This run uses the ASAP7 PDK with modified .lib files. The gates' delay, capacitance and power values were changed, so the results differ from those of the original ASAP7. The other PDK files (.lef, .gds, wire RC) are unchanged.

$ cat src/rtl/ffa_req_sched.sv
// ---------------------------------------------------------------------------
// ffa_req_sched
//   Schedules write and read requests onto a single-ported flip-flop array.
//   Keeps one shadow valid bit per entry so that reads of never-written
//   entries are answered locally with an error instead of touching the array.
//
// Ports
//   clk, resetn             : clock, asynchronous active-low reset
//   wr_valid/wr_ready       : write request handshake, payload wr_addr/wr_data
//   rd_valid/rd_ready       : read request handshake, payload rd_addr
//   rsp_valid/rsp_ready     : read response handshake, payload rsp_data/rsp_err
//   wr, rd, addr, din       : registered one-cycle command to the array
//   dout                    : array read data, captured at the end of RD_WAIT
//   error                   : array collision flag
//   err_cnt                 : saturating count of cycles with error high
// ---------------------------------------------------------------------------
module ffa_req_sched #(
  parameter int DATA_W = 8,
  parameter int ADDR_W = 3,
  parameter int DATA_N = 8
) (
  input  logic              clk,
  input  logic              resetn,
  input  logic              wr_valid,
  output logic              wr_ready,
  input  logic [ADDR_W-1:0] wr_addr,
  input  logic [DATA_W-1:0] wr_data,
  input  logic              rd_valid,
  output logic              rd_ready,
  input  logic [ADDR_W-1:0] rd_addr,
  output logic              rsp_valid,
  input  logic              rsp_ready,
  output logic [DATA_W-1:0] rsp_data,
  output logic              rsp_err,
  output logic              wr,
  output logic              rd,
  output logic [ADDR_W-1:0] addr,
  output logic [DATA_W-1:0] din,
  input  logic [DATA_W-1:0] dout,
  input  logic              error,
  output logic [7:0]        err_cnt
);

  typedef enum logic [1:0] {
    IDLE    = 2'd0,
    RD_WAIT = 2'd1,
    RSP     = 2'd2
  } rd_state_t;

  rd_state_t         r_state;
  logic              r_prio_wr;   // 1: write wins the next tie
  logic [DATA_N-1:0] r_shadow;
  logic              r_wr;
  logic              r_rd;
  logic [ADDR_W-1:0] r_addr;
  logic [DATA_W-1:0] r_din;
  logic              r_rsp_valid;
  logic [DATA_W-1:0] r_rsp_data;
  logic              r_rsp_err;
  logic [7:0]        r_err_cnt;

  logic w_idle;
  logic w_tie;
  logic w_rd_acc;
  logic w_wr_acc;

  // A tie exists only when the read side could actually take its request.
  // The loser of a tie sees ready low; otherwise a write is refused only when
  // a read is being accepted on the same edge, so wr and rd stay exclusive.
  assign w_idle   = (r_state == IDLE);
  assign w_tie    = wr_valid & rd_valid & w_idle;
  assign rd_ready = resetn & w_idle & ~(w_tie & r_prio_wr);
  assign w_rd_acc = rd_valid & rd_ready;
  assign wr_ready = resetn & ~w_rd_acc;
  assign w_wr_acc = wr_valid & wr_ready;

  // NOTE: all state below uses non-blocking assignments so every register
  // samples pre-edge values; blocking here would create order-dependent races.
  always_ff @(posedge clk or negedge resetn) begin
    if (!resetn) begin
      r_state     <= IDLE;
      r_prio_wr   <= 1'b1;
      // NOTE: the shadow bits are reset because they define which array
      // entries hold meaningful data; the array contents themselves are not.
      r_shadow    <= '0;
      r_wr        <= 1'b0;
      r_rd        <= 1'b0;
      r_addr      <= '0;
      r_din       <= '0;
      r_rsp_valid <= 1'b0;
      r_rsp_data  <= '0;
      r_rsp_err   <= 1'b0;
    end else begin
      // Command strobes are single-cycle pulses; addr/din hold otherwise.
      r_wr <= 1'b0;
      r_rd <= 1'b0;

      // The type accepted last loses the next tie, giving strict alternation.
      if (w_wr_acc) begin
        r_wr               <= 1'b1;
        r_addr             <= wr_addr;
        r_din              <= wr_data;
        r_shadow[wr_addr]  <= 1'b1;
        r_prio_wr          <= 1'b0;
      end else if (w_rd_acc) begin
        r_prio_wr          <= 1'b1;
      end

      case (r_state)
        IDLE: begin
          if (w_rd_acc) begin
            if (r_shadow[rd_addr]) begin
              r_rd    <= 1'b1;
              r_addr  <= rd_addr;
              r_state <= RD_WAIT;
            end else begin
              // Unwritten entry: answer locally, the array is never read.
              r_rsp_data  <= '0;
              r_rsp_err   <= 1'b1;
              r_rsp_valid <= 1'b1;
              r_state     <= RSP;
            end
          end
        end
        RD_WAIT: begin
          r_rsp_data  <= dout;
          r_rsp_err   <= 1'b0;
          r_rsp_valid <= 1'b1;
          r_state     <= RSP;
        end
        RSP: begin
          if (rsp_ready) begin
            r_rsp_valid <= 1'b0;
            r_state     <= IDLE;
          end
        end
        default: r_state <= IDLE;
      endcase
    end
  end

  always_ff @(posedge clk or negedge resetn) begin
    if (!resetn) begin
      r_err_cnt <= '0;
    end else if (error && (r_err_cnt != 8'hFF)) begin
      r_err_cnt <= r_err_cnt + 8'd1;
    end
  end

  assign wr        = r_wr;
  assign rd        = r_rd;
  assign addr      = r_addr;
  assign din       = r_din;
  assign rsp_valid = r_rsp_valid;
  assign rsp_data  = r_rsp_data;
  assign rsp_err   = r_rsp_err;
  assign err_cnt   = r_err_cnt;

endmodule
$ cat config.mk
export PLATFORM = asap7
export DESIGN_NAME = ffa_req_sched
export DESIGN_NICKNAME = d
export VERILOG_FILES = /design/src/rtl/ffa_req_sched.sv
export SDC_FILE = /design/constraint.sdc
export NUM_CORES = 1
export LEC_CHECK = 0
export BUFFER_PORTS_ARGS = -buffer_cell BUFx4_ASAP7_75t_R
export CORE_ASPECT_RATIO = 1.25
export CORE_MARGIN = 2.5
export CORE_UTILIZATION = 58
export CORNER = WC
export CTS_CLUSTER_DIAMETER = 10
export DETAILED_ROUTE_END_ITERATION = 8
export HOLD_SLACK_MARGIN = 15.0
export PLACE_DENSITY = 0.95
export REMOVE_ABC_BUFFERS = 1
export SLEW_MARGIN = 20
export SYNTH_ARGS = -nofsm -noshare
export SYNTH_HDL_FRONTEND = slang
export SYNTH_SLANG_ARGS = --single-unit
export WC_NLDM_LIB_FILES = /design/modified/asap7sc7p5t_AO_RVT_SS_nldm_211120.lib /design/modified/asap7sc7p5t_INVBUF_RVT_SS_nldm_220122.lib /design/modified/asap7sc7p5t_OA_RVT_SS_nldm_211120.lib /design/modified/asap7sc7p5t_SIMPLE_RVT_SS_nldm_211120.lib /design/modified/asap7sc7p5t_SEQ_RVT_SS_nldm_220123.lib
$ cat constraint.sdc
# times in ps, capacitances in fF
create_clock -name clk -period 1480 [get_ports clk]
set_input_delay 148 -clock clk [delete_from_list [all_inputs] [get_ports clk]]
set_output_delay 148 -clock clk [all_outputs]
set_load 3 [all_outputs]
$ cat asap7_excerpts/config.mk
# From asap7/config.mk (excerpt)
# The design's config.mk overrides what is set with ?=.
export DONT_USE_CELLS          = *x1p*_ASAP7* *xp*_ASAP7*
export DONT_USE_CELLS          += SDF* ICG*
export PLACE_DENSITY ?= 0.60
export MIN_ROUTING_LAYER       ?= M2
export MIN_CLK_ROUTING_LAYER   ?= M4
export MAX_ROUTING_LAYER       ?= M7
$ cat asap7_excerpts/tech.lef
# From asap7/lef/asap7_tech_1x_201209.lef (excerpt)
LAYER M2
  TYPE ROUTING ;
  DIRECTION HORIZONTAL ;
  WIDTH 0.018 ;
  PITCH 0.045 0.036 ;
END M2
LAYER M3
  TYPE ROUTING ;
  DIRECTION VERTICAL ;
  PITCH 0.036 ;
  WIDTH 0.018 ;
END M3
LAYER M4
  TYPE ROUTING ;
  DIRECTION HORIZONTAL ;
  PITCH 0.048 ;
  WIDTH 0.024 ;
END M4
LAYER M5
  TYPE ROUTING ;
  DIRECTION VERTICAL ;
  PITCH 0.048 ;
  WIDTH 0.024 ;
END M5
LAYER M6
  TYPE ROUTING ;
  DIRECTION HORIZONTAL ;
  PITCH 0.064 ;
  WIDTH 0.032 ;
END M6
LAYER M7
  TYPE ROUTING ;
  DIRECTION VERTICAL ;
  PITCH 0.064 ;
  WIDTH 0.032 ;
  TYPE ROUTING ;
  DIRECTION VERTICAL ;
END M7
# From asap7/lef/asap7sc7p5t_28_R_1x_220121a.lef (excerpt)
SITE asap7sc7p5t
  CLASS CORE ;
  SIZE 0.054 BY 0.270 ;
END asap7sc7p5t
$ cat asap7_excerpts/setRC.tcl
# From asap7/setRC.tcl (excerpt)
# Resistance in kohm and capacitance in fF, per um of wire. Final timing uses extracted values instead.
set_layer_rc -layer M2 -resistance 4.62311E-02 -capacitance 1.84542E-01
set_layer_rc -layer M3 -resistance 3.63251E-02 -capacitance 1.53955E-01
set_layer_rc -layer M4 -resistance 2.03083E-02 -capacitance 1.89434E-01
set_layer_rc -layer M5 -resistance 1.93005E-02 -capacitance 1.71593E-01
set_layer_rc -layer M6 -resistance 1.18619E-02 -capacitance 1.76146E-01
set_layer_rc -layer M7 -resistance 1.25311E-02 -capacitance 1.47030E-01
set_wire_rc -signal -resistance 3.23151E-02 -capacitance 1.73323E-01
set_wire_rc -clock -resistance 5.13971E-02 -capacitance 1.44549E-01
$ cat asap7_excerpts/modified/cells.lib
/* Modified .lib (not the original ASAP7 values) */
/* An excerpt, not the whole library; the values are the modified ones that the flow read. It holds,
   for a selection of cell families, the type with the most total area after synthesis (run 1). Some
   cells of the worst setup path after synthesis (run 1) are included. Delay tables are given for
   some arcs of that path, cut to the rows and columns near its slews and loads. Of an arc's
   conditions, only those that set its delay on the path are kept. The other tables are samples, cut
   to their first index points. Units and nominal conditions, the same in each file, are given once.
   Other cells, attributes and tables are omitted. */
/* /design/modified/asap7sc7p5t_AO_RVT_SS_nldm_211120.lib (modified) */
library (asap7sc7p5t_AO_RVT_SS_nldm_211120) {
  delay_model : table_lookup;
  capacitive_load_unit (1,ff);
  leakage_power_unit : "1pW";
  time_unit : "1ps";
  voltage_unit : "1V";
  nom_voltage : 0.63;
  lu_table_template (delay_template_7x7_x1) {
    variable_1 : input_net_transition;
    variable_2 : total_output_net_capacitance;
  }
  cell (AO32x1_ASAP7_75t_R) {
    area : 0.11664;
    leakage_power () {
      value : 3365.59;
    }
    pin (Y) {
      direction : output;
      function : "(A1 * A2 * A3) + (B1 * B2)";
    }
    pin (A1) {
      direction : input;
      capacitance : 0.471648;
      rise_capacitance : 0.468747;
      fall_capacitance : 0.471648;
    }
    pin (A2) {
      direction : input;
      capacitance : 0.386683;
      rise_capacitance : 0.386683;
      fall_capacitance : 0.383974;
    }
    pin (A3) {
      direction : input;
      capacitance : 0.435466;
      rise_capacitance : 0.435466;
      fall_capacitance : 0.431607;
    }
    pin (B1) {
      direction : input;
      capacitance : 0.419546;
      rise_capacitance : 0.419546;
      fall_capacitance : 0.419309;
    }
    pin (B2) {
      direction : input;
      capacitance : 0.376825;
      rise_capacitance : 0.376825;
      fall_capacitance : 0.372593;
    }
  }
  cell (AO33x2_ASAP7_75t_R) {
    area : 0.1458;
    pin (Y) {
      direction : output;
      function : "(A1 * A2 * A3) + (B1 * B2 * B3)";
      timing () {
        related_pin : "A2";
        timing_sense : positive_unate;
        timing_type : combinational;
        when : "(A1 * A3 * B1 * B2 * !B3)";
        cell_fall (delay_template_7x7_x1) {
          index_1 ("10, 20");
          index_2 ("2.88, 5.76, 11.52");
          values ( \
            "122.863, 141.322, 171.48", \
            "127.488, 145.89, 176.172" \
          );
        }
      }
    }
    pin (A1) {
      direction : input;
      capacitance : 0.46173;
      rise_capacitance : 0.459067;
      fall_capacitance : 0.46173;
    }
    pin (A2) {
      direction : input;
      capacitance : 0.399025;
      rise_capacitance : 0.399025;
      fall_capacitance : 0.396096;
    }
    pin (A3) {
      direction : input;
      capacitance : 0.433063;
      rise_capacitance : 0.433063;
      fall_capacitance : 0.428647;
    }
    pin (B1) {
      direction : input;
      capacitance : 0.495051;
      rise_capacitance : 0.495051;
      fall_capacitance : 0.494998;
    }
    pin (B2) {
      direction : input;
      capacitance : 0.436718;
      rise_capacitance : 0.436718;
      fall_capacitance : 0.431632;
    }
    pin (B3) {
      direction : input;
      capacitance : 0.457664;
      rise_capacitance : 0.457664;
      fall_capacitance : 0.451716;
    }
  }
}
/* /design/modified/asap7sc7p5t_INVBUF_RVT_SS_nldm_220122.lib (modified) */
library (asap7sc7p5t_INVBUF_RVT_SS_nldm_211120) {
  lu_table_template (delay_template_7x7_x1) {
    variable_1 : input_net_transition;
    variable_2 : total_output_net_capacitance;
  }
  power_lut_template (power_template_7x7_x1) {
    variable_1 : input_transition_time;
    variable_2 : total_output_net_capacitance;
  }
  cell (BUFx3_ASAP7_75t_R) {
    area : 0.08748;
    leakage_power () {
      value : 5799.14;
    }
    pin (Y) {
      direction : output;
      function : "A";
    }
    pin (A) {
      direction : input;
      capacitance : 0.622969;
      rise_capacitance : 0.622915;
      fall_capacitance : 0.622969;
    }
  }
  cell (BUFx6f_ASAP7_75t_R) {
    area : 0.1458;
    pin (Y) {
      direction : output;
      function : "A";
      timing () {
        related_pin : "A";
        timing_sense : positive_unate;
        timing_type : combinational;
        cell_fall (delay_template_7x7_x1) {
          index_1 ("40, 80");
          index_2 ("5.76, 11.52");
          values ( \
            "72.328, 82.7176", \
            "91.546, 102.555" \
          );
        }
      }
    }
    pin (A) {
      direction : input;
      capacitance : 1.18639;
      rise_capacitance : 1.18639;
      fall_capacitance : 1.1851;
    }
  }
  cell (INVx1_ASAP7_75t_R) {
    area : 0.04374;
    leakage_power () {
      value : 1195.1;
    }
    pin (Y) {
      direction : output;
      function : "!A";
      internal_power () {
        related_pin : "A";
        rise_power (power_template_7x7_x1) {
          index_1 ("5, 10, 20");
          index_2 ("0.72, 1.44, 2.88");
          values ( \
            "0.0546507, 0.0554943, 0.0560941", \
            "0.0530884, 0.054291, 0.0549979", \
            "0.0512983, 0.0521297, 0.0530157" \
          );
        }
      }
    }
    pin (A) {
      direction : input;
      capacitance : 0.804485;
      rise_capacitance : 0.804485;
      fall_capacitance : 0.803576;
    }
  }
  cell (INVx2_ASAP7_75t_R) {
    area : 0.05832;
    pin (Y) {
      direction : output;
      function : "!A";
      timing () {
        related_pin : "A";
        timing_sense : negative_unate;
        timing_type : combinational;
        cell_rise (delay_template_7x7_x1) {
          index_1 ("5, 10");
          index_2 ("2.88, 5.76");
          values ( \
            "14.765, 24.615", \
            "16.6426, 26.4841" \
          );
        }
      }
    }
    pin (A) {
      direction : input;
      capacitance : 1.54201;
      rise_capacitance : 1.54201;
      fall_capacitance : 1.53963;
    }
  }
}
/* /design/modified/asap7sc7p5t_OA_RVT_SS_nldm_211120.lib (modified) */
library (asap7sc7p5t_OA_RVT_SS_nldm_211120) {
  lu_table_template (delay_template_7x7_x1) {
    variable_1 : input_net_transition;
    variable_2 : total_output_net_capacitance;
  }
  cell (OA21x2_ASAP7_75t_R) {
    area : 0.10206;
    leakage_power () {
      value : 3893.26;
    }
    pin (Y) {
      direction : output;
      function : "(A1 * B) + (A2 * B)";
      timing () {
        related_pin : "A1";
        timing_sense : positive_unate;
        timing_type : combinational;
        cell_rise (delay_template_7x7_x1) {
          index_1 ("5, 10, 20");
          index_2 ("1.44, 2.88, 5.76");
          values ( \
            "42.8802, 51.1193, 65.4998", \
            "45.0543, 53.3048, 67.69", \
            "49.9566, 58.1677, 72.5638" \
          );
        }
      }
    }
    pin (A1) {
      direction : input;
      capacitance : 0.748987;
      rise_capacitance : 0.742163;
      fall_capacitance : 0.748987;
    }
    pin (A2) {
      direction : input;
      capacitance : 0.792669;
      rise_capacitance : 0.792669;
      fall_capacitance : 0.791532;
    }
    pin (B) {
      direction : input;
      capacitance : 0.776148;
      rise_capacitance : 0.776148;
      fall_capacitance : 0.767299;
    }
  }
}
/* /design/modified/asap7sc7p5t_SIMPLE_RVT_SS_nldm_211120.lib (modified) */
library (asap7sc7p5t_SIMPLE_RVT_SS_nldm_211120) {
  lu_table_template (delay_template_7x7_x1) {
    variable_1 : input_net_transition;
    variable_2 : total_output_net_capacitance;
  }
  power_lut_template (power_template_7x7_x1) {
    variable_1 : input_transition_time;
    variable_2 : total_output_net_capacitance;
  }
  cell (AND2x2_ASAP7_75t_R) {
    area : 0.08748;
    leakage_power () {
      value : 4494.34;
    }
    pin (Y) {
      direction : output;
      function : "(A * B)";
      timing () {
        related_pin : "A";
        timing_sense : positive_unate;
        timing_type : combinational;
        cell_rise (delay_template_7x7_x1) {
          index_1 ("5, 10");
          index_2 ("1.44, 2.88");
          values ( \
            "32.5813, 39.1143", \
            "34.2232, 40.7529" \
          );
        }
      }
    }
    pin (A) {
      direction : input;
      capacitance : 0.657819;
      rise_capacitance : 0.657819;
      fall_capacitance : 0.642616;
    }
    pin (B) {
      direction : input;
      capacitance : 0.72087;
      rise_capacitance : 0.720135;
      fall_capacitance : 0.72087;
    }
  }
  cell (NAND2x1_ASAP7_75t_R) {
    area : 0.08748;
    leakage_power () {
      value : 1703.23;
    }
    pin (Y) {
      direction : output;
      function : "(!A) + (!B)";
      timing () {
        related_pin : "B";
        timing_sense : negative_unate;
        timing_type : combinational;
        cell_fall (delay_template_7x7_x1) {
          index_1 ("20, 40");
          index_2 ("0.72, 1.44");
          values ( \
            "18.7037, 23.73", \
            "24.1424, 31.0447" \
          );
        }
      }
      internal_power () {
        related_pin : "B";
        rise_power (power_template_7x7_x1) {
          index_1 ("5, 10, 20");
          index_2 ("0.72, 1.44, 2.88");
          values ( \
            "0.153286, 0.15808, 0.161568", \
            "0.14699, 0.152994, 0.157152", \
            "0.142102, 0.14534, 0.151402" \
          );
        }
      }
    }
    pin (A) {
      direction : input;
      capacitance : 0.934148;
      rise_capacitance : 0.934148;
      fall_capacitance : 0.901344;
    }
    pin (B) {
      direction : input;
      capacitance : 0.933688;
      rise_capacitance : 0.933596;
      fall_capacitance : 0.933688;
    }
  }
  cell (NOR2x1_ASAP7_75t_R) {
    area : 0.08748;
    leakage_power () {
      value : 2867.36;
    }
    pin (Y) {
      direction : output;
      function : "(!A * !B)";
      timing () {
        related_pin : "A";
        timing_sense : negative_unate;
        timing_type : combinational;
        cell_rise (delay_template_7x7_x1) {
          index_1 ("5, 10");
          index_2 ("0.72, 1.44");
          values ( \
            "20.3593, 27.1484", \
            "22.7421, 29.5816" \
          );
        }
      }
    }
    pin (A) {
      direction : input;
      capacitance : 1.21286;
      rise_capacitance : 1.17789;
      fall_capacitance : 1.21286;
    }
    pin (B) {
      direction : input;
      capacitance : 1.23279;
      rise_capacitance : 1.23279;
      fall_capacitance : 1.23057;
    }
  }
  cell (OR3x1_ASAP7_75t_R) {
    area : 0.08748;
    leakage_power () {
      value : 1418.05;
    }
    pin (Y) {
      direction : output;
      function : "(A) + (B) + (C)";
      timing () {
        related_pin : "C";
        timing_sense : positive_unate;
        timing_type : combinational;
        cell_fall (delay_template_7x7_x1) {
          index_1 ("40, 80");
          index_2 ("1.44, 2.88, 5.76");
          values ( \
            "88.2067, 102.513, 127.188", \
            "97.9308, 112.585, 137.498" \
          );
        }
      }
    }
    pin (A) {
      direction : input;
      capacitance : 0.631556;
      rise_capacitance : 0.631556;
      fall_capacitance : 0.630705;
    }
    pin (B) {
      direction : input;
      capacitance : 0.587538;
      rise_capacitance : 0.579955;
      fall_capacitance : 0.587538;
    }
    pin (C) {
      direction : input;
      capacitance : 0.588138;
      rise_capacitance : 0.577863;
      fall_capacitance : 0.588138;
    }
  }
  cell (TIEHIx1_ASAP7_75t_R) {
    area : 0.04374;
    leakage_power () {
      value : 1.2188;
    }
    pin (H) {
      direction : output;
      function : "1";
    }
  }
  cell (XNOR2x2_ASAP7_75t_R) {
    area : 0.16038;
    leakage_power () {
      value : 3771.95;
    }
    pin (Y) {
      direction : output;
      function : "(A * B) + (!A * !B)";
      timing () {
        related_pin : "A";
        timing_sense : positive_unate;
        timing_type : combinational;
        when : "B";
        cell_rise (delay_template_7x7_x1) {
          index_1 ("5, 10, 20");
          index_2 ("1.44, 2.88, 5.76");
          values ( \
            "51.5614, 61.0771, 77.5186", \
            "53.7013, 63.2203, 79.6634", \
            "57.9187, 67.4203, 83.8685" \
          );
        }
      }
    }
    pin (A) {
      direction : input;
      capacitance : 1.18187;
      rise_capacitance : 1.1808;
      fall_capacitance : 1.18187;
    }
    pin (B) {
      direction : input;
      capacitance : 1.12502;
      rise_capacitance : 1.12502;
      fall_capacitance : 1.01348;
    }
  }
}
/* /design/modified/asap7sc7p5t_SEQ_RVT_SS_nldm_220123.lib (modified) */
library (asap7sc7p5t_SEQ_RVT_SS_nldm_220123) {
  lu_table_template (delay_template_7x7) {
    variable_1 : input_net_transition;
    variable_2 : total_output_net_capacitance;
  }
  power_lut_template (passive_power_template_7x1) {
    variable_1 : input_transition_time;
  }
  cell (DFFASRHQNx1_ASAP7_75t_R) {
    area : 0.37908;
    leakage_power () {
      value : 6927.59;
    }
    pin (QN) {
      direction : output;
      function : "IQN";
      timing () {
        related_pin : "CLK";
        timing_sense : non_unate;
        timing_type : rising_edge;
        cell_rise (delay_template_7x7) {
          index_1 ("5, 10, 20");
          index_2 ("0.72, 1.44, 2.88");
          values ( \
            "83.7063, 92.7315, 107.697", \
            "85.7509, 94.7924, 109.754", \
            "89.8783, 98.9284, 113.892" \
          );
        }
      }
    }
    pin (CLK) {
      direction : input;
      capacitance : 0.555497;
      rise_capacitance : 0.555497;
      fall_capacitance : 0.554747;
      internal_power () {
        when : "(!D * !RESETN * !SETN * !QN)";
        rise_power (passive_power_template_7x1) {
          index_1 ("5, 10, 20");
          values ( \
            "0.110379, 0.109562, 0.108267" \
          );
        }
      }
    }
    pin (D) {
      direction : input;
      capacitance : 0.675598;
      rise_capacitance : 0.675598;
      fall_capacitance : 0.667767;
    }
    pin (RESETN) {
      direction : input;
      capacitance : 0.901152;
      rise_capacitance : 0.901152;
      fall_capacitance : 0.897364;
    }
    pin (SETN) {
      direction : input;
      capacitance : 1.3138;
      rise_capacitance : 1.3138;
      fall_capacitance : 1.31315;
    }
    ff (IQN,IQNN) {
      clear : "!SETN";
      clocked_on : "CLK";
      next_state : "!D";
      preset : "!RESETN";
    }
  }
}
# results with the modified .lib
* Yosys cells after proc, flatten, opt, wreduce, memory -nomap -nowiden
Index checks and enable logic that the tools add are counted.
** Word-level totals
- Word-level logic and storage cells :: 67
- Register bits after elaboration :: 42
- Output and inout bits :: 33
- Input port bits :: 28
** Cells by class
- Bitwise gates (word level) :: 11
- $add $sub $neg :: 1
- Eq/ne operators :: 6
- Magnitude comparators :: 3
- Multiplexer cells :: 26
- Reductions and logical operators :: 9
** Operator list (count)
- 8-bit two-way mux :: 2
- 8-bit case mux with 2 select lines :: 1
- 3-bit two-way mux :: 4
- 1-bit two-way mux :: 11
- 8-bit by 1-bit adder with 8-bit output, second input constant :: 1
- 1-bit AND :: 8
- 3-bit by 4-bit < comparator with 1-bit output, second input constant :: 2
- 8-bit inequality test, second input constant :: 1
- 8-bit bitwise OR :: 1
- 2-bit two-way mux :: 3
- 2-bit case mux with 3 select lines :: 1
- 2-bit inequality test, second input constant :: 2
- 4-bit AND reduction :: 1
- 2-bit nonzero test :: 2
- 1-bit binary-select mux with 3-bit select :: 1
- 1-bit demux with 3-bit select :: 1
- 3-bit by 1-bit >= comparator with 1-bit output, second input constant :: 1
- 1-bit case mux with 3 select lines :: 1
- 3-bit AND reduction :: 1
- 3-bit nonzero test :: 1
- 2-bit by 1-bit == test with 1-bit output, second input constant :: 1
- 2-bit == test, second input constant :: 1
- 1-bit logical AND :: 2
- 2-bit zero test :: 1
- 4 further kinds :: 5

* Logic depth before layout (Yosys ltp)
Gate-level depths: netlist (run 1).
- Depth in word-level cells :: 13
- Mapped depth :: 7
- Depth with buffers taken out :: 6

* Worst setup path before layout (run 1)
Ideal clock, no wire load.
- Path type :: input to register
- Start point :: in rd_addr[0]
- End point :: reg r_rsp_data[1] (netlist: rsp_data[1])
- Library setup time :: 15.1 ps
- Arrival :: 629.8 ps
- Required time :: 1464.9 ps
- Setup slack :: 835.1 ps
- Path buffers :: 2
- Cell stages on the path :: 7
- Cells stage by stage :: INVx2 -> NAND2x1 -> AO33x2 -> OR3x1 -> BUFx6f -> AO32x1 -> BUFx3
** On the way
- Longest elaborated chain between the ends :: 4
** RTL lines
- start: declaration :: RTL line 30 : input logic [ADDR_W-1:0] rd_addr,
- 1-bit binary-select mux with 3-bit select :: RTL line 112 : if (r_shadow[rd_addr]) begin
- 1-bit two-way mux (not written as such) :: RTL line 112
- 2-bit inequality test (no source line)
- 3-bit AND reduction (no source line)
- end signal: assignment :: RTL line 126 : r_rsp_data <= dout;
- end: declaration :: RTL line 58 : logic [DATA_W-1:0] r_rsp_data;
Every way passes these cells. The select of a mux whose other input is x is not followed.
A chain may end at the register's enable or synchronous reset.

* Worst setup path in the final report (run 1)
- Start point :: reg r_state[1]
- End point :: out wr_ready
** On the way
- Longest elaborated chain between the ends :: 8
- Elaborated cells between the ends (all ways) :: 9
- Those cells by class :: 8 x bitwise; 1 x reduce/logical
** RTL lines
- start: declaration :: RTL line 50 : rd_state_t r_state;
- start signal: assignment :: RTL line 81 : r_state <= IDLE;
- start signal: assignment :: RTL line 115 : r_state <= RD_WAIT;
- start signal: assignment :: RTL line 121 : r_state <= RSP;
- 2-bit zero test (*) :: RTL line 70 : assign w_idle = (r_state == IDLE);
- 1-bit AND :: RTL line 71 : assign w_tie = wr_valid & rd_valid & w_idle;
- 1-bit AND :: RTL line 72 : assign rd_ready = resetn & w_idle & ~(w_tie & r_prio_wr);
- 1-bit inverter :: RTL line 72
- 1-bit AND (*) :: RTL line 72
- 1-bit AND (*) :: RTL line 73 : assign w_rd_acc = rd_valid & rd_ready;
- 1-bit inverter (*) :: RTL line 74 : assign wr_ready = resetn & ~w_rd_acc;
- 1-bit AND (*) :: RTL line 74
- end: declaration :: RTL line 25 : output logic wr_ready,
Every way passes the cells marked *; elsewhere a longest branch is shown, timed or not.

* Cells and area after synthesis (run 1), for the excerpt's cell types
** Instances and area
- DFFASRHQNx1 :: count 42, area 15.921 um^2
- INVx1 :: count 44, area 1.925 um^2
- NAND2x1 :: count 19, area 1.662 um^2
- AND2x2 :: count 14, area 1.225 um^2
- AO32x1 :: count 9, area 1.050 um^2
- NOR2x1 :: count 11, area 0.962 um^2
- OR3x1 :: count 9, area 0.787 um^2
- BUFx3 :: count 8, area 0.700 um^2
- OA21x2 :: count 6, area 0.612 um^2
- XNOR2x2 :: count 3, area 0.481 um^2
- AO33x2 :: count 1, area 0.146 um^2
- BUFx6f :: count 1, area 0.146 um^2
- INVx2 :: count 2, area 0.117 um^2
- TIEHIx1 :: count 1, area 0.044 um^2
- types not in the excerpt (14) :: count 44, area 4.505 um^2
- total :: count 214, area 30.283 um^2

* Slew, load and delay along the worst setup path after synthesis (run 1)
Ideal clock, no wire load.
** Start of the path
- Path type :: input to register
- Input arrival :: 148.0 ps
** Arcs
- INVx2 :: timing arc A->Y, edges fall->rise, slew at the input 0.0 ps, fanout 4, load 3.33 fF, arc delay 14.4 ps, output arrival 162.4 ps
- NAND2x1 :: timing arc B->Y, edges rise->fall, slew at the input 27.5 ps, fanout 1, load 0.40 fF, arc delay 18.2 ps, output arrival 180.6 ps
- AO33x2 :: timing arc A2->Y, edges fall->fall, slew at the input 19.7 ps, fanout 4, load 3.12 fF, arc delay 128.9 ps, output arrival 309.5 ps
- OR3x1 :: timing arc C->Y, edges fall->fall, slew at the input 60.3 ps, fanout 2, load 1.60 fF, arc delay 94.8 ps, output arrival 404.3 ps
- BUFx6f :: timing arc A->Y, edges fall->fall, slew at the input 46.0 ps, fanout 10, load 5.95 fF, arc delay 75.6 ps, output arrival 479.8 ps
- AO32x1 :: timing arc B1->Y, edges fall->fall, slew at the input 33.8 ps, fanout 1, load 0.62 fF, arc delay 89.7 ps, output arrival 569.5 ps
- BUFx3 :: timing arc A->Y, edges fall->fall, slew at the input 32.4 ps, fanout 1, load 0.67 fF, arc delay 60.3 ps, output arrival 629.8 ps
** End of the path
- Arrival :: 629.8 ps
- Required time :: 1464.9 ps
- Setup slack :: 835.1 ps

# results with the modified .lib
==> results of run 1 <==
## registers in the layout, summed over array words and instances, names as in the netlist
signal     count
din            8
wr             1
rd             1
r_shadow       8
r_prio_wr      1
rsp_err        1
rsp_valid      1
rsp_data       8
err_cnt        8
r_state        2
addr           3
## power groups by stage
stage	sequential (mW)	clock, mW	combinational, mW
2_1_floorplan	0.0252	0	0.0268
3_3_place_gp	0.0260	0	0.0404
3_5_place_dp	0.0262	0	0.0410
4_1_cts	0.0260	0.0134	0.0411
5_1_grt	0.0267	0.0142	0.0430
6_report	0.0261	0.0134	0.0405
## worst max-delay path: stages, from the launching register on
cell	delay, ps
DFFASRHQNx1_ASAP7_75t_R	197
AND3x1_ASAP7_75t_R	97
NAND3x1_ASAP7_75t_R	38
AND2x2_ASAP7_75t_R	44
BUFx4_ASAP7_75t_R	86
## routing by layer
metal  vias up  share of wire
M1         826              -
M2        1139           0.31
M3         166           0.48
M4          40           0.13
M5           0          0.071
M6           0              0
M7           -              0
## cell usage in the layout (no fill, tap or decap), drive strengths merged
cell	Yosys	layout
AOI21	3	3
AO22	1	1
DFFASRHQN	42	42
NAND3	2	2
XNOR2	3	3
AND3	4	4
INV	46	48
AND4	1	1
NOR2	11	11
OA21	6	6
AO222	1	1
OAI22	1	1
OR2	3	3
AND2	14	14
BUF	14	68
AO32	9	9
TIEHI	1	42
OAI21	4	4
AOI22	1	1
AO33	1	1
OR3	9	9
NAND2	19	19
AO21	11	11
OR4	6	6
OA211	1	1
## cells by family (layout without fill, tap and decap cells)
| group | after synthesis | after routing | synth area share |
|---|---|---|---|
| AOI/OAI and AO/OA | 39 | 39 | 0.142 |
| xor gates and xnor gates | 3 | 3 | 0.0159 |
| buffers and inverters | 60 | 116 | 0.107 |
| DFF | 42 | 42 | 0.526 |
| other | 1 | 42 | 0.00144 |
| and+or+nand+nor | 69 | 69 | 0.208 |
## cell usage after synthesis (all sizes together), types with 4 or more instances
library cell | instances | area share
DFFASRHQN | 42 | 0.53
NAND2 | 19 | 0.055
BUF | 14 | 0.040
AO32 | 9 | 0.035
AND3 | 4 | 0.012
OR4 | 6 | 0.020
OA21 | 6 | 0.020
NOR2 | 11 | 0.032
OR3 | 9 | 0.026
OAI21 | 4 | 0.015
AO21 | 11 | 0.032
INV | 46 | 0.067
AND2 | 14 | 0.040
## stage by stage
stage / area (µm²) / setup WS (ps) / power [mW] / cells / hold WS [ps]
after CTS: 39.5 / 693 / 0.0806 / 369 / 42.4
after floorplan: 30.9 / 814 / 0.0520 / 241 / 94.2
after global routing: 39.5 / 667 / 0.0840 / 369 / 34.3
after global placement: 38.8 / 617 / 0.0664 / 360 / 98.9
after detailed placement: 38.8 / 602 / 0.0672 / 360 / 99.8
final: 39.5 / 692 / 0.0799 / 369 / 42.2
## layout make-up
type                            instances  area, µm²  area share
Multi-Input combinational cell        111       11.1       0.280
Sequential cell                        42       15.9       0.403
Clock inverter                          2      0.146     0.00369
Clock buffer                            6      0.510      0.0129
Inverter                               46       2.04      0.0517
Timing Repair Buffer                   62       6.28       0.159
Tap cell                               58       1.69      0.0428
Tie cell                               42       1.84      0.0465
## how the worst max path moves through the flow
stage,cells past startpoint,end,from,slack (ps)
after detailed placement,7,addr[0]$_DFF_PN0_,resetn,602
after CTS,4,wr_ready,r_state[1]$_DFFE_PN0P_,693
after global routing,4,wr_ready,r_state[1]$_DFFE_PN0P_,667
after global placement,7,addr[0]$_DFF_PN0_,resetn,617
final,4,wr_ready,r_state[1]$_DFFE_PN0P_,692
after floorplan,6,r_shadow[3]$_DFFE_PN0P_,r_state[1]$_DFFE_PN0P_,814
==> tab_implementation.tex, run 1 <==
\begin{tabular}{lr}
\hline
Metric & Value \\
\hline
\multicolumn{2}{l}{\textbf{Setup path}} \\
Critical path arrival & 640 ps \\
Worst r2r path cells & 6 \\
Critical path fanouts, max & 13 \\
Data required time of the critical path & approximately 1300 ps \\
Setup slack of the worst register-to-register path & 717 ps \\
Startpoint of the worst register-to-register path & r\_state[1]\$\_DFFE\_PN0P\_ \\
Endpoint of the worst-slack reg-to-reg timing path & addr[0]\$\_DFF\_PN0\_ \\
Critical Path Source Type & register \\
Nature of the critical path endpoint & output port \\
Critical path class & register to output port \\
\multicolumn{2}{l}{\textbf{Floorplanning}} \\
Initial Util & 0.607 \\
Top Ports & 61 \\
Standard-cell row count & 29 \\
Floorplan Core Area & 49.9 µm² \\
Overall die height & roughly 13 µm \\
Die Footprint & about 150 µm² \\
Die span in x & 11.5 µm \\
\multicolumn{2}{l}{\textbf{Min path}} \\
Worst hold path cell count & 3 \\
Worst hold start & rsp\_ready \\
Hold EP & r\_state[1]\$\_DFFE\_PN0P\_ \\
Classification of the worst-slack hold path & input pin to register \\
\multicolumn{2}{l}{\textbf{Flow run}} \\
Max-cap check violation count & 0 \\
\multicolumn{2}{l}{\textbf{Placement}} \\
Count of input and output buffers & 60 \\
Final estimated routing congestion in global placement & 0.515 \\
Post-detailed-placement half-perimeter wirelength & between 500 and 600 µm \\
\multicolumn{2}{l}{\textbf{Timing}} \\
Clock tree skew after final layout & 19.4 ps \\
Least-Margin Pin Slew & 215 ps \\
Shortest clock period the worst path allows after layout & 788 ps \\
Final hold violations & 0 \\
Final-report max-slew violation count & 0 \\
Setup repair after global routing missed its margin & no \\
Number of endpoints failing setup at the final stage & 0 \\
Fmax achieved & approximately 1300 MHz \\
Relative slew slack & 0.328 \\
Total negative slack & 0 ps \\
Period Utilization, post-route & 0.532 \\
\multicolumn{2}{l}{\textbf{Clock network}} \\
Clock tree root driver cell & BUFx2\_ASAP7\_75t\_R \\
Clk sink count & 42 \\
Post-CTS Repair Setup Buffers & 0 \\
Post-CTS Hold Fix Bufs & 1 \\
Clock buffers created by TritonCTS & 5 \\
CTS clk-pin slew, worst paths & 134 ps \\
Worst skew pair latency & 175 ps \\
Clk buf depth & 2 \\
Number of H-tree levels & 2 \\
Post\_cts resized & 0 \\
Clock tree from TritonCTS & built \\
\multicolumn{2}{l}{\textbf{Drt}} \\
Via-to-Cell Ratio & 5.88 \\
Count of antenna-violating nets left after detailed routing & 0 \\
Routed WL & between 600 and 700 µm \\
Initial DRC Count & 70 \\
Number of design rule violations left after detail routing & 0 \\
Number of search-and-repair iterations in the first detailed-routing pass & 3 \\
M4 wire len & 89 µm \\
M3 wire length & 320 µm \\
M2 WL & $\sim$210 µm \\
Mean routed wirelength per cell & roughly 1.8 µm \\
Via Count & 2171 \\
\multicolumn{2}{l}{\textbf{Yosys}} \\
Register area share after synthesis & 0.526 \\
Distinct cells, synth & 28 \\
Most common flop cell mapped by yosys & DFFASRHQNx1\_ASAP7\_75t\_R \\
Number of synthesis warnings & 1 \\
Share of flip-flops with an asynchronous set or reset & 1.00 \\
Combined area of all synthesized cells & 30.3 µm² \\
Synthesized instance count & roughly 210 \\
Average footprint of a synthesized cell & around 0.14 µm² \\
\#FFs+latches synth & between 40 and 50 \\
\multicolumn{2}{l}{\textbf{Global route}} \\
Most Crowded Layer GR & M3 \\
Global-route track usage on M2 & 0.0986 \\
Pin count of the biggest net entering global routing & 28 \\
Global routing M3 resource utilization & 0.115 \\
Fraction of M4 tracks used by global routing & 0.0312 \\
First-pass GRT wire length & 1050 µm \\
Vias in the first global route & 2124 \\
Grt total ovfl & 0 \\
Total global-route track usage & 0.0545 \\
\multicolumn{2}{l}{\textbf{Finish}} \\
Fraction of the core area covered by cells at the end of the flow & 0.792 \\
Antenna Diode Count & 0 \\
Net total in the final layout & $\sim$340 \\
FILL cells & between 200 and 250 \\
Layout cell share with drive strength beyond 1 & 0.325 \\
Layout overhead on the synthesized area & 30.4\% \\
\multicolumn{2}{l}{\textbf{Pwr}} \\
Switching power & about 0.041 mW \\
IR Drop Worst-Case VDD & 0.504 mV \\
Clock power frac & 0.167 \\
Fraction of power spent switching nets & 0.517 \\
Leakage dissipation & 701 nW \\
Internal power & 0.0379 mW \\
Power Dens Cells & around 2000 nW/µm² \\
Logic gate share of total power & 0.506 \\
Seq pwr share & 0.326 \\
\multicolumn{2}{l}{\textbf{Run status}} \\
Run status & finished clean \\
\hline
\end{tabular}
No activity file was read; power rests on OpenSTA's default activity.
==> run 2: changes to the inputs <==
--- a/config.mk
+++ b/config.mk
@@ -8,12 +8,12 @@
 export BUFFER_PORTS_ARGS = -buffer_cell BUFx4_ASAP7_75t_R
 export CORE_ASPECT_RATIO = 1.25
 export CORE_MARGIN = 2.5
-export CORE_UTILIZATION = 58
+export CORE_UTILIZATION = 54
 export CORNER = WC
 export CTS_CLUSTER_DIAMETER = 10
 export DETAILED_ROUTE_END_ITERATION = 8
 export HOLD_SLACK_MARGIN = 15.0
-export PLACE_DENSITY = 0.95
+export PLACE_DENSITY = 0.9
 export REMOVE_ABC_BUFFERS = 1
 export SLEW_MARGIN = 20
 export SYNTH_ARGS = -nofsm -noshare
==> constraint.sdc (replaced) <==
# times in ps, capacitances in fF
create_clock -name clk -period 810 [get_ports clk]
set_input_delay 81 -clock clk [delete_from_list [all_inputs] [get_ports clk]]
set_output_delay 81 -clock clk [all_outputs]
set_load 3 [all_outputs]
# results with the modified .lib
==> run 2 against run 1 <==
Against the previous run:
- setup slack worse by 590 ps
- core utilization is 1.6 points lower
- cell count rose by 7.6%
- sequential power up 83%
- critical path type unchanged
- die area increased by 4.3%
- largest cell class unchanged
- clock power increased by 71%
- first-iteration DRC count is 39% lower
- largest power group unchanged
- routed wire length up 5.9%
- flip-flop and latch count unchanged
- cell area is 5.6% higher
- sequential share of layout area down 2.1 points
- register-to-register slack lost 590 ps
==> tab_implementation.tex, run 2 (synthesized netlist as in run 1, its figures left out) <==
\begin{tabular}{lr}
\hline
Metric & Value \\
\hline
\multicolumn{2}{l}{\textbf{Clock network}} \\
Post\_cts resized & 0 \\
Clock buffers created by TritonCTS & 5 \\
Clock tree from TritonCTS & built \\
Clock tree root driver cell & BUFx2\_ASAP7\_75t\_R \\
Clk buf depth & 2 \\
Clk sink count & 42 \\
Number of H-tree levels & 2 \\
CTS clk-pin slew, worst paths & 125 ps \\
Worst skew pair latency & 170 ps \\
\multicolumn{2}{l}{\textbf{Drt}} \\
M2 WL & 216 µm \\
Uppermost signal routing layer after detailed routing & M5 \\
M4 wire len & 88 µm \\
Via Count & 2257 \\
Mean routed wirelength per cell & 1.77 µm \\
Number of search-and-repair iterations in the first detailed-routing pass & 4 \\
M3 wire length & 357 µm \\
Initial DRC Count & between 40 and 50 \\
Via-to-Cell Ratio & between 5 and 6 \\
Count of antenna-violating nets left after detailed routing & 0 \\
Routed WL & 702 µm \\
Number of design rule violations left after detail routing & 0 \\
\multicolumn{2}{l}{\textbf{Finish}} \\
Commonest non-fill, non-tap cell in the layout & BUFx4\_ASAP7\_75t\_R \\
Layout cell share with drive strength beyond 1 & 0.377 \\
Layout overhead on the synthesized area & 37.7\% \\
Fraction of the core area covered by cells at the end of the flow & 0.775 \\
Antenna Diode Count & 0 \\
Net total in the final layout & 365 \\
Highest-count cells in the layout ignoring fill and taps & 60 x BUFx4\_ASAP7\_75t\_R, 44 x INVx1\_ASAP7\_75t\_R, 42 x DFFASRHQNx1\_ASAP7\_75t\_R, 42 x TIEHIx1\_ASAP7\_75t\_R, 29 x BUFx2\_ASAP7\_75t\_R \\
FILL cells & $\sim$230 \\
Number of non-filler instances in the completed layout & 397 \\
\multicolumn{2}{l}{\textbf{Timing}} \\
Fmax achieved & about 1400 MHz \\
Shortest clock period the worst path allows after layout & 709 ps \\
Number of endpoints failing setup at the final stage & 0 \\
Total negative slack & 0 ps \\
Final hold violations & 0 \\
Minimum setup slack in the final design & 101 ps \\
Setup repair after global routing missed its margin & no \\
Least-Margin Pin Slew & $\sim$200 ps \\
Clock tree skew after final layout & 19.1 ps \\
Relative slew slack & 0.365 \\
Final-report max-slew violation count & 0 \\
Period Utilization, post-route & 0.875 \\
\multicolumn{2}{l}{\textbf{Floorplanning}} \\
Standard-cell row count & 30 \\
Initial Util & 0.563 \\
Die Footprint & 156 µm² \\
Die span in x & 11.7 µm \\
Top Ports & 61 \\
Floorplan Core Area & 53.8 µm² \\
Overall die height & 13.4 µm \\
\multicolumn{2}{l}{\textbf{Global route}} \\
Pin count of the biggest net entering global routing & 17 \\
Grt total ovfl & 0 \\
Total global-route track usage & 0.0558 \\
First-pass GRT wire length & 1120 µm \\
Vias in the first global route & 2265 \\
\multicolumn{2}{l}{\textbf{Flow run}} \\
Max-cap check violation count & 0 \\
\multicolumn{2}{l}{\textbf{Placement}} \\
Final estimated routing congestion in global placement & 0.533 \\
Setup WS pre-CTS & 121 ps \\
Count of input and output buffers & 60 \\
Post-detailed-placement half-perimeter wirelength & 568 µm \\
Number of placed instances with taps included & 365 \\
\multicolumn{2}{l}{\textbf{Min path}} \\
Classification of the worst-slack hold path & input pin to async pin \\
\multicolumn{2}{l}{\textbf{Setup path}} \\
Crit path launch & r\_state[1]\$\_DFFE\_PN0P\_ \\
Critical Path Source Type & register \\
Startpoint of the worst register-to-register path & r\_state[1]\$\_DFFE\_PN0P\_ \\
Largest incremental delay on the critical path & 194 ps \\
Critical path arrival & 628 ps \\
Library cell contributing the largest single delay on the critical path & DFFASRHQNx1\_ASAP7\_75t\_R \\
Data required time of the critical path & 729 ps \\
Worst path top cell family by delay & flip-flops \\
Worst r2r path cells & 6 \\
Count of buffering cells on the critical path with inverters included & 1 \\
Nature of the critical path endpoint & output port \\
Critical path class & register to output port \\
Critical path fanouts, max & 13 \\
Instance count on the critical path & 4 \\
Cells along the critical path & AND3x1 > NAND3x1 > AND2x2 > BUFx4 \\
\multicolumn{2}{l}{\textbf{Run status}} \\
Run status & finished clean \\
\multicolumn{2}{l}{\textbf{Pwr}} \\
IR Drop Worst-Case VDD & 0.899 mV \\
Leakage dissipation & around 760 nW \\
Power Dens Cells & 3500 nW/µm² \\
\hline
\end{tabular}
[run 2: cell types whose count changed in the layout (fill, tap and decap cells not counted)]
| cell | delta |
|---|---|
| BUFx2_ASAP7_75t_R | +23 |
| BUFx4f_ASAP7_75t_R | +1 |
| BUFx6f_ASAP7_75t_R | +3 |
| INVx2_ASAP7_75t_R | -1 |
| INVx3_ASAP7_75t_R | +1 |
| INVx4_ASAP7_75t_R | -1 |
[run 2: path summary, 6_finish.rpt]
kind	to	slack [ps]
max	wr_ready	101
min	addr[1]$_DFF_PN0_	31
max reg2reg	r_shadow[3]$_DFFE_PN0P_	125
min reg2reg	r_shadow[4]$_DFFE_PN0P_	97
max in group asynchronous	din[1]$_DFFE_PN0P_	546
min in group clk	r_shadow[0]$_DFFE_PN0P_	38
[run 2: what timing repair did]
action / CTS / global route
endpoints found under the hold margin: 43 / 0
setup buffers: 0 / 0
hold buffers: 23 / 0
[run 2: per-layer routing]
layer | vias up | global-route usage
M1 | 879 | -
M2 | 1200 | 0.102
M3 | 142 | 0.119
M4 | 36 | 0.0302
M5 | 0 | 0.0209
M6 | 0 | 0
M7 | - | 0
[run 2: power by group]
group          internal, mW  switching (mW)  total [mW]
sequential           0.0332          0.0144      0.0478
clock               0.00517          0.0177      0.0229
combinational        0.0315          0.0431      0.0752
total                0.0699          0.0752       0.146
[run 2: metrics by stage]
| stage | total power, mW | hold WS [ps] | cell area (µm²) |
|---|---|---|---|
| after floorplan | 0.0947 | 33.4 | 30.9 |
| after global placement | 0.121 | 99.4 | 38.9 |
| after detailed placement | 0.123 | 98.7 | 39.2 |
| after CTS | 0.147 | 27.5 | 41.5 |
| after global routing | 0.153 | 21.6 | 41.7 |
| final | 0.146 | 31.3 | 41.7 |
[run 2: area by class of cell]
type | instances | area [µm²] | area share
flip-flops and latches | 42 | 15.9 | 0.382
inverters | 46 | 2.04 | 0.0489
clock buffers | 6 | 0.510 | 0.0122
tie cells | 42 | 1.84 | 0.0440
clock inverters | 1 | 0.0729 | 0.00175
multi-input cells | 111 | 11.1 | 0.265
well taps | 60 | 1.75 | 0.0419
repair buffers | 89 | 8.51 | 0.204
[run 2: worst min-delay path, cell delays in order]
cell               delay (ps)
BUFx2_ASAP7_75t_R          38
BUFx4_ASAP7_75t_R          76
BUFx3_ASAP7_75t_R          81
==> run 3: changes to the inputs <==
--- a/config.mk
+++ b/config.mk
@@ -5,6 +5,7 @@
 export SDC_FILE = /design/constraint.sdc
 export NUM_CORES = 1
 export LEC_CHECK = 0
+export ABC_AREA = 1
 export BUFFER_PORTS_ARGS = -buffer_cell BUFx4_ASAP7_75t_R
 export CORE_ASPECT_RATIO = 1.25
 export CORE_MARGIN = 2.5
@@ -13,7 +14,7 @@
 export CTS_CLUSTER_DIAMETER = 10
 export DETAILED_ROUTE_END_ITERATION = 8
 export HOLD_SLACK_MARGIN = 15.0
-export PLACE_DENSITY = 0.9
+export PLACE_DENSITY = 0.89
 export REMOVE_ABC_BUFFERS = 1
 export SLEW_MARGIN = 20
 export SYNTH_ARGS = -nofsm -noshare
# results with the modified .lib
==> run 3 against run 2 <==
Against the previous run:
- register-to-register slack better by 84 ps
- area after synthesis rose by 8.0%
- via count is 2.7% lower
- sequential share of layout area fell by 2.4 points
- routed wire length decreased by 3.8%
- critical endpoint unchanged
- largest cell class unchanged
- highest routed layer unchanged
==> tab_implementation.tex, run 3 <==
\begin{tabular}{lr}
\hline
Metric & Value \\
\hline
\multicolumn{2}{l}{\textbf{Run status}} \\
Run status & finished clean \\
\multicolumn{2}{l}{\textbf{Pwr}} \\
Clock power frac & 0.175 \\
Logic gate share of total power & 0.517 \\
Switching power & 0.0707 mW \\
Leakage dissipation & 837 nW \\
IR Drop Worst-Case VDD & around 0.88 mV \\
Fraction of power spent switching nets & 0.533 \\
Seq pwr share & 0.308 \\
Power Dens Cells & approximately 3000 nW/µm² \\
Internal power & 0.0612 mW \\
\multicolumn{2}{l}{\textbf{Floorplanning}} \\
Die Footprint & between 150 and 200 µm² \\
Floorplan Core Area & 57.9 µm² \\
Top Ports & 61 \\
Overall die height & approximately 14 µm \\
Die span in x & between 10 and 15 µm \\
Initial Util & 0.565 \\
Standard-cell row count & 31 \\
\multicolumn{2}{l}{\textbf{Placement}} \\
Placed Area & 42.0 µm² \\
Setup WS pre-CTS & roughly 140 ps \\
Post-detailed-placement half-perimeter wirelength & 554 µm \\
Count of input and output buffers & 60 \\
Final estimated routing congestion in global placement & about 0.54 \\
\multicolumn{2}{l}{\textbf{Yosys}} \\
Synthesized instance count & 223 \\
Distinct cells, synth & 26 \\
Proportion of netlist area held by the largest area contributor & 0.487 \\
XOR/XNOR Fraction of Synth Area & 0.0299 \\
Most used standard cells in the synthesized netlist & 51 x INVx1\_ASAP7\_75t\_R, 42 x DFFASRHQNx1\_ASAP7\_75t\_R, 28 x NAND2x1\_ASAP7\_75t\_R \\
Average footprint of a synthesized cell & 0.147 µm² \\
Top post-synthesis cells by area & DFFASRHQNx1\_ASAP7\_75t\_R 49\%, NAND2x1\_ASAP7\_75t\_R 7.5\%, INVx1\_ASAP7\_75t\_R 6.8\% \\
Area fraction in and, or, nand and nor cells after synthesis & 0.269 \\
Combined area of all synthesized cells & 32.7 µm² \\
Dominant combinational cell family by area after synthesis & simple AND/OR/NAND/NOR gates \\
Most common flop cell mapped by yosys & DFFASRHQNx1\_ASAP7\_75t\_R \\
Most common cell in the synthesized netlist & INVx1\_ASAP7\_75t\_R \\
Area fraction in compound gates after synthesis & 0.115 \\
Synth area leader & DFFASRHQNx1\_ASAP7\_75t\_R \\
Synthesized-area fraction occupied by adder cells & 0 \\
\#FFs+latches synth & 42 \\
Share of flip-flops with an asynchronous set or reset & 1.00 \\
Register area share after synthesis & 0.487 \\
Number of synthesis warnings & 1 \\
\multicolumn{2}{l}{\textbf{Timing}} \\
Minimum setup slack in the final design & 129 ps \\
Total negative slack & 0 ps \\
Least-Margin Pin Slew & 216 ps \\
Setup repair after global routing missed its margin & no \\
Relative slew slack & 0.326 \\
Tightest hold margin & between 30 and 40 ps \\
Final-report max-slew violation count & 0 \\
Number of endpoints failing setup at the final stage & 0 \\
Final hold violations & 0 \\
Shortest clock period the worst path allows after layout & a little under 700 ps \\
Period Utilization, post-route & 0.841 \\
Fmax achieved & 1470 MHz \\
Clock tree skew after final layout & 17.9 ps \\
\multicolumn{2}{l}{\textbf{Drt}} \\
Via Count & 2195 \\
Initial DRC Count & 73 \\
Number of search-and-repair iterations in the first detailed-routing pass & 4 \\
Via-to-Cell Ratio & roughly 5.3 \\
Count of antenna-violating nets left after detailed routing & 0 \\
Routed WL & 675 µm \\
Mean routed wirelength per cell & approximately 1.6 µm \\
Number of design rule violations left after detail routing & 0 \\
\multicolumn{2}{l}{\textbf{Setup path}} \\
Critical Path Source Type & register \\
Critical path fanouts, max & 4 \\
Startpoint of the worst register-to-register path & err\_cnt[0]\$\_DFFE\_PN0P\_ \\
Endpoint of the worst-slack reg-to-reg timing path & err\_cnt[0]\$\_DFFE\_PN0P\_ \\
Critical path arrival & 600 ps \\
Setup slack of the worst register-to-register path & 209 ps \\
Nature of the critical path endpoint & output port \\
Worst r2r path cells & 6 \\
Critical path class & register to output port \\
Data required time of the critical path & 729 ps \\
\multicolumn{2}{l}{\textbf{Global route}} \\
Total global-route track usage & 0.0514 \\
First-pass GRT wire length & 1080 µm \\
Vias in the first global route & 2184 \\
Grt total ovfl & 0 \\
Pin count of the biggest net entering global routing & 29 \\
\multicolumn{2}{l}{\textbf{Finish}} \\
Commonest non-fill, non-tap cell in the layout & BUFx4\_ASAP7\_75t\_R \\
Final design instance area without fill & 44.5 µm² \\
FILL cells & 287 \\
Antenna Diode Count & 0 \\
Layout overhead on the synthesized area & 36.1\% \\
Layout cell share with drive strength beyond 1 & 0.394 \\
Net total in the final layout & about 380 \\
Highest-count cells in the layout ignoring fill and taps & 62 x BUFx4\_ASAP7\_75t\_R, 51 x INVx1\_ASAP7\_75t\_R, 42 x DFFASRHQNx1\_ASAP7\_75t\_R, 42 x TIEHIx1\_ASAP7\_75t\_R, 31 x BUFx2\_ASAP7\_75t\_R \\
\multicolumn{2}{l}{\textbf{Flow run}} \\
Max-cap check violation count & 0 \\
\multicolumn{2}{l}{\textbf{Clock network}} \\
Clk sink count & 42 \\
Clock buffers created by TritonCTS & 5 \\
Clock tree root driver cell & BUFx2\_ASAP7\_75t\_R \\
Post\_cts resized & 0 \\
CTS clk-pin slew, worst paths & 123 ps \\
Clock tree from TritonCTS & built \\
Clk buf depth & 2 \\
Number of H-tree levels & 2 \\
Worst skew pair latency & 171 ps \\
\multicolumn{2}{l}{\textbf{Min path}} \\
Classification of the worst-slack hold path & input pin to register \\
Worst hold start & dout[6] \\
Hold EP & rsp\_data[6]\$\_DFFE\_PN0P\_ \\
Worst hold path cell count & 4 \\
\hline
\end{tabular}
run 3: cell count changes after synthesis, moves of 5 or more:
cell / delta
OAI21x1_ASAP7_75t_R: +12
OR4x1_ASAP7_75t_R: -6
NAND2x2_ASAP7_75t_R: +8
AND3x1_ASAP7_75t_R: +6
INVx1_ASAP7_75t_R: +7
BUFx3_ASAP7_75t_R: -8
AO32x1_ASAP7_75t_R: -9
NAND2x1_ASAP7_75t_R: +9
NOR2x1_ASAP7_75t_R: -8
BUFx2_ASAP7_75t_R: -5
OR3x1_ASAP7_75t_R: -8
run 3: critical path, stage by stage (launching register included):
cell	delay (ps)
DFFASRHQNx1_ASAP7_75t_R	127
INVx1_ASAP7_75t_R	35
NAND2x1_ASAP7_75t_R	45
NAND3x2_ASAP7_75t_R	87
AND2x2_ASAP7_75t_R	59
BUFx4_ASAP7_75t_R	74
run 3: area by class of cell:
class                      instances  area [µm²]  share of cell area
tie                               42        1.84              0.0413
clock buffer                       7       0.569              0.0128
sequential                        42        15.9               0.358
timing repair buffer              87        8.14               0.183
clock inverter                     1      0.0729             0.00164
tap                               62        1.81              0.0406
inverter                          55        2.61              0.0587
multi-input combinational        121        13.5               0.304
run 3: kinds of logic (layout without fill, tap and decap cells):
logic type	Yosys count	after routing
flip-flops	42	42
other	1	42
buffers and inverters	59	150
XOR/XNOR	6	6
AO/OA/AOI/OAI	36	36
AND/OR/NAND/NOR	79	79
run 3: layer usage:
| layer | up-vias | wire length (µm) | track usage | share of wire |
|---|---|---|---|---|
| M7 | - | 0 | 0 | 0 |
| M4 | 31 | 79 | 0.0275 | 0.12 |
| M2 | 1155 | 218 | 0.0989 | 0.32 |
| M3 | 128 | 349 | 0.106 | 0.52 |
| M1 | 881 | - | - | - |
| M5 | 0 | 27 | 0.0179 | 0.040 |
| M6 | 0 | 0 | 0 | 0 |
run 3: per-stage QoR:
step	power [mW]	std cells	utilization
detailed placement	0.110	383	0.725
floorplan	0.0870	260	-
global route	0.140	417	0.769
global placement	0.108	383	0.725
finish	0.133	417	0.769
CTS	0.134	414	0.765
run 3: worst max path at each step:
| stage | to | slack [ps] | cells past startpoint | startpoint |
|---|---|---|---|---|
| floorplan | err_cnt[0]$_DFFE_PN0P_ | 253 | 6 | err_cnt[0]$_DFFE_PN0P_ |
| CTS | wr_ready | 121 | 5 | r_prio_wr$_DFFE_PN1P_ |
| finish | wr_ready | 129 | 5 | r_prio_wr$_DFFE_PN1P_ |
| global placement | addr[2]$_DFF_PN0_ | 155 | 8 | resetn |
| detailed placement | addr[2]$_DFF_PN0_ | 139 | 8 | resetn |
| global route | wr_ready | 97 | 5 | r_prio_wr$_DFFE_PN1P_ |
run 3: power by group through the flow:
| stage | combinational, mW | clock, mW | sequential, mW |
|---|---|---|---|
| after floorplan | 0.0466 | 0 | 0.0404 |
| after detailed placement | 0.0682 | 0 | 0.0415 |
| after global placement | 0.0674 | 0 | 0.0410 |
| after CTS | 0.0695 | 0.0238 | 0.0410 |
| after global routing | 0.0727 | 0.0254 | 0.0419 |
| final | 0.0685 | 0.0232 | 0.0409 |
run 3: what timing repair did:
| action | CTS | global route |
|---|---|---|
| endpoints found under the hold margin | 38 | 6 |
| hold buffers | 23 | 3 |
| setup buffers | 0 | 0 |
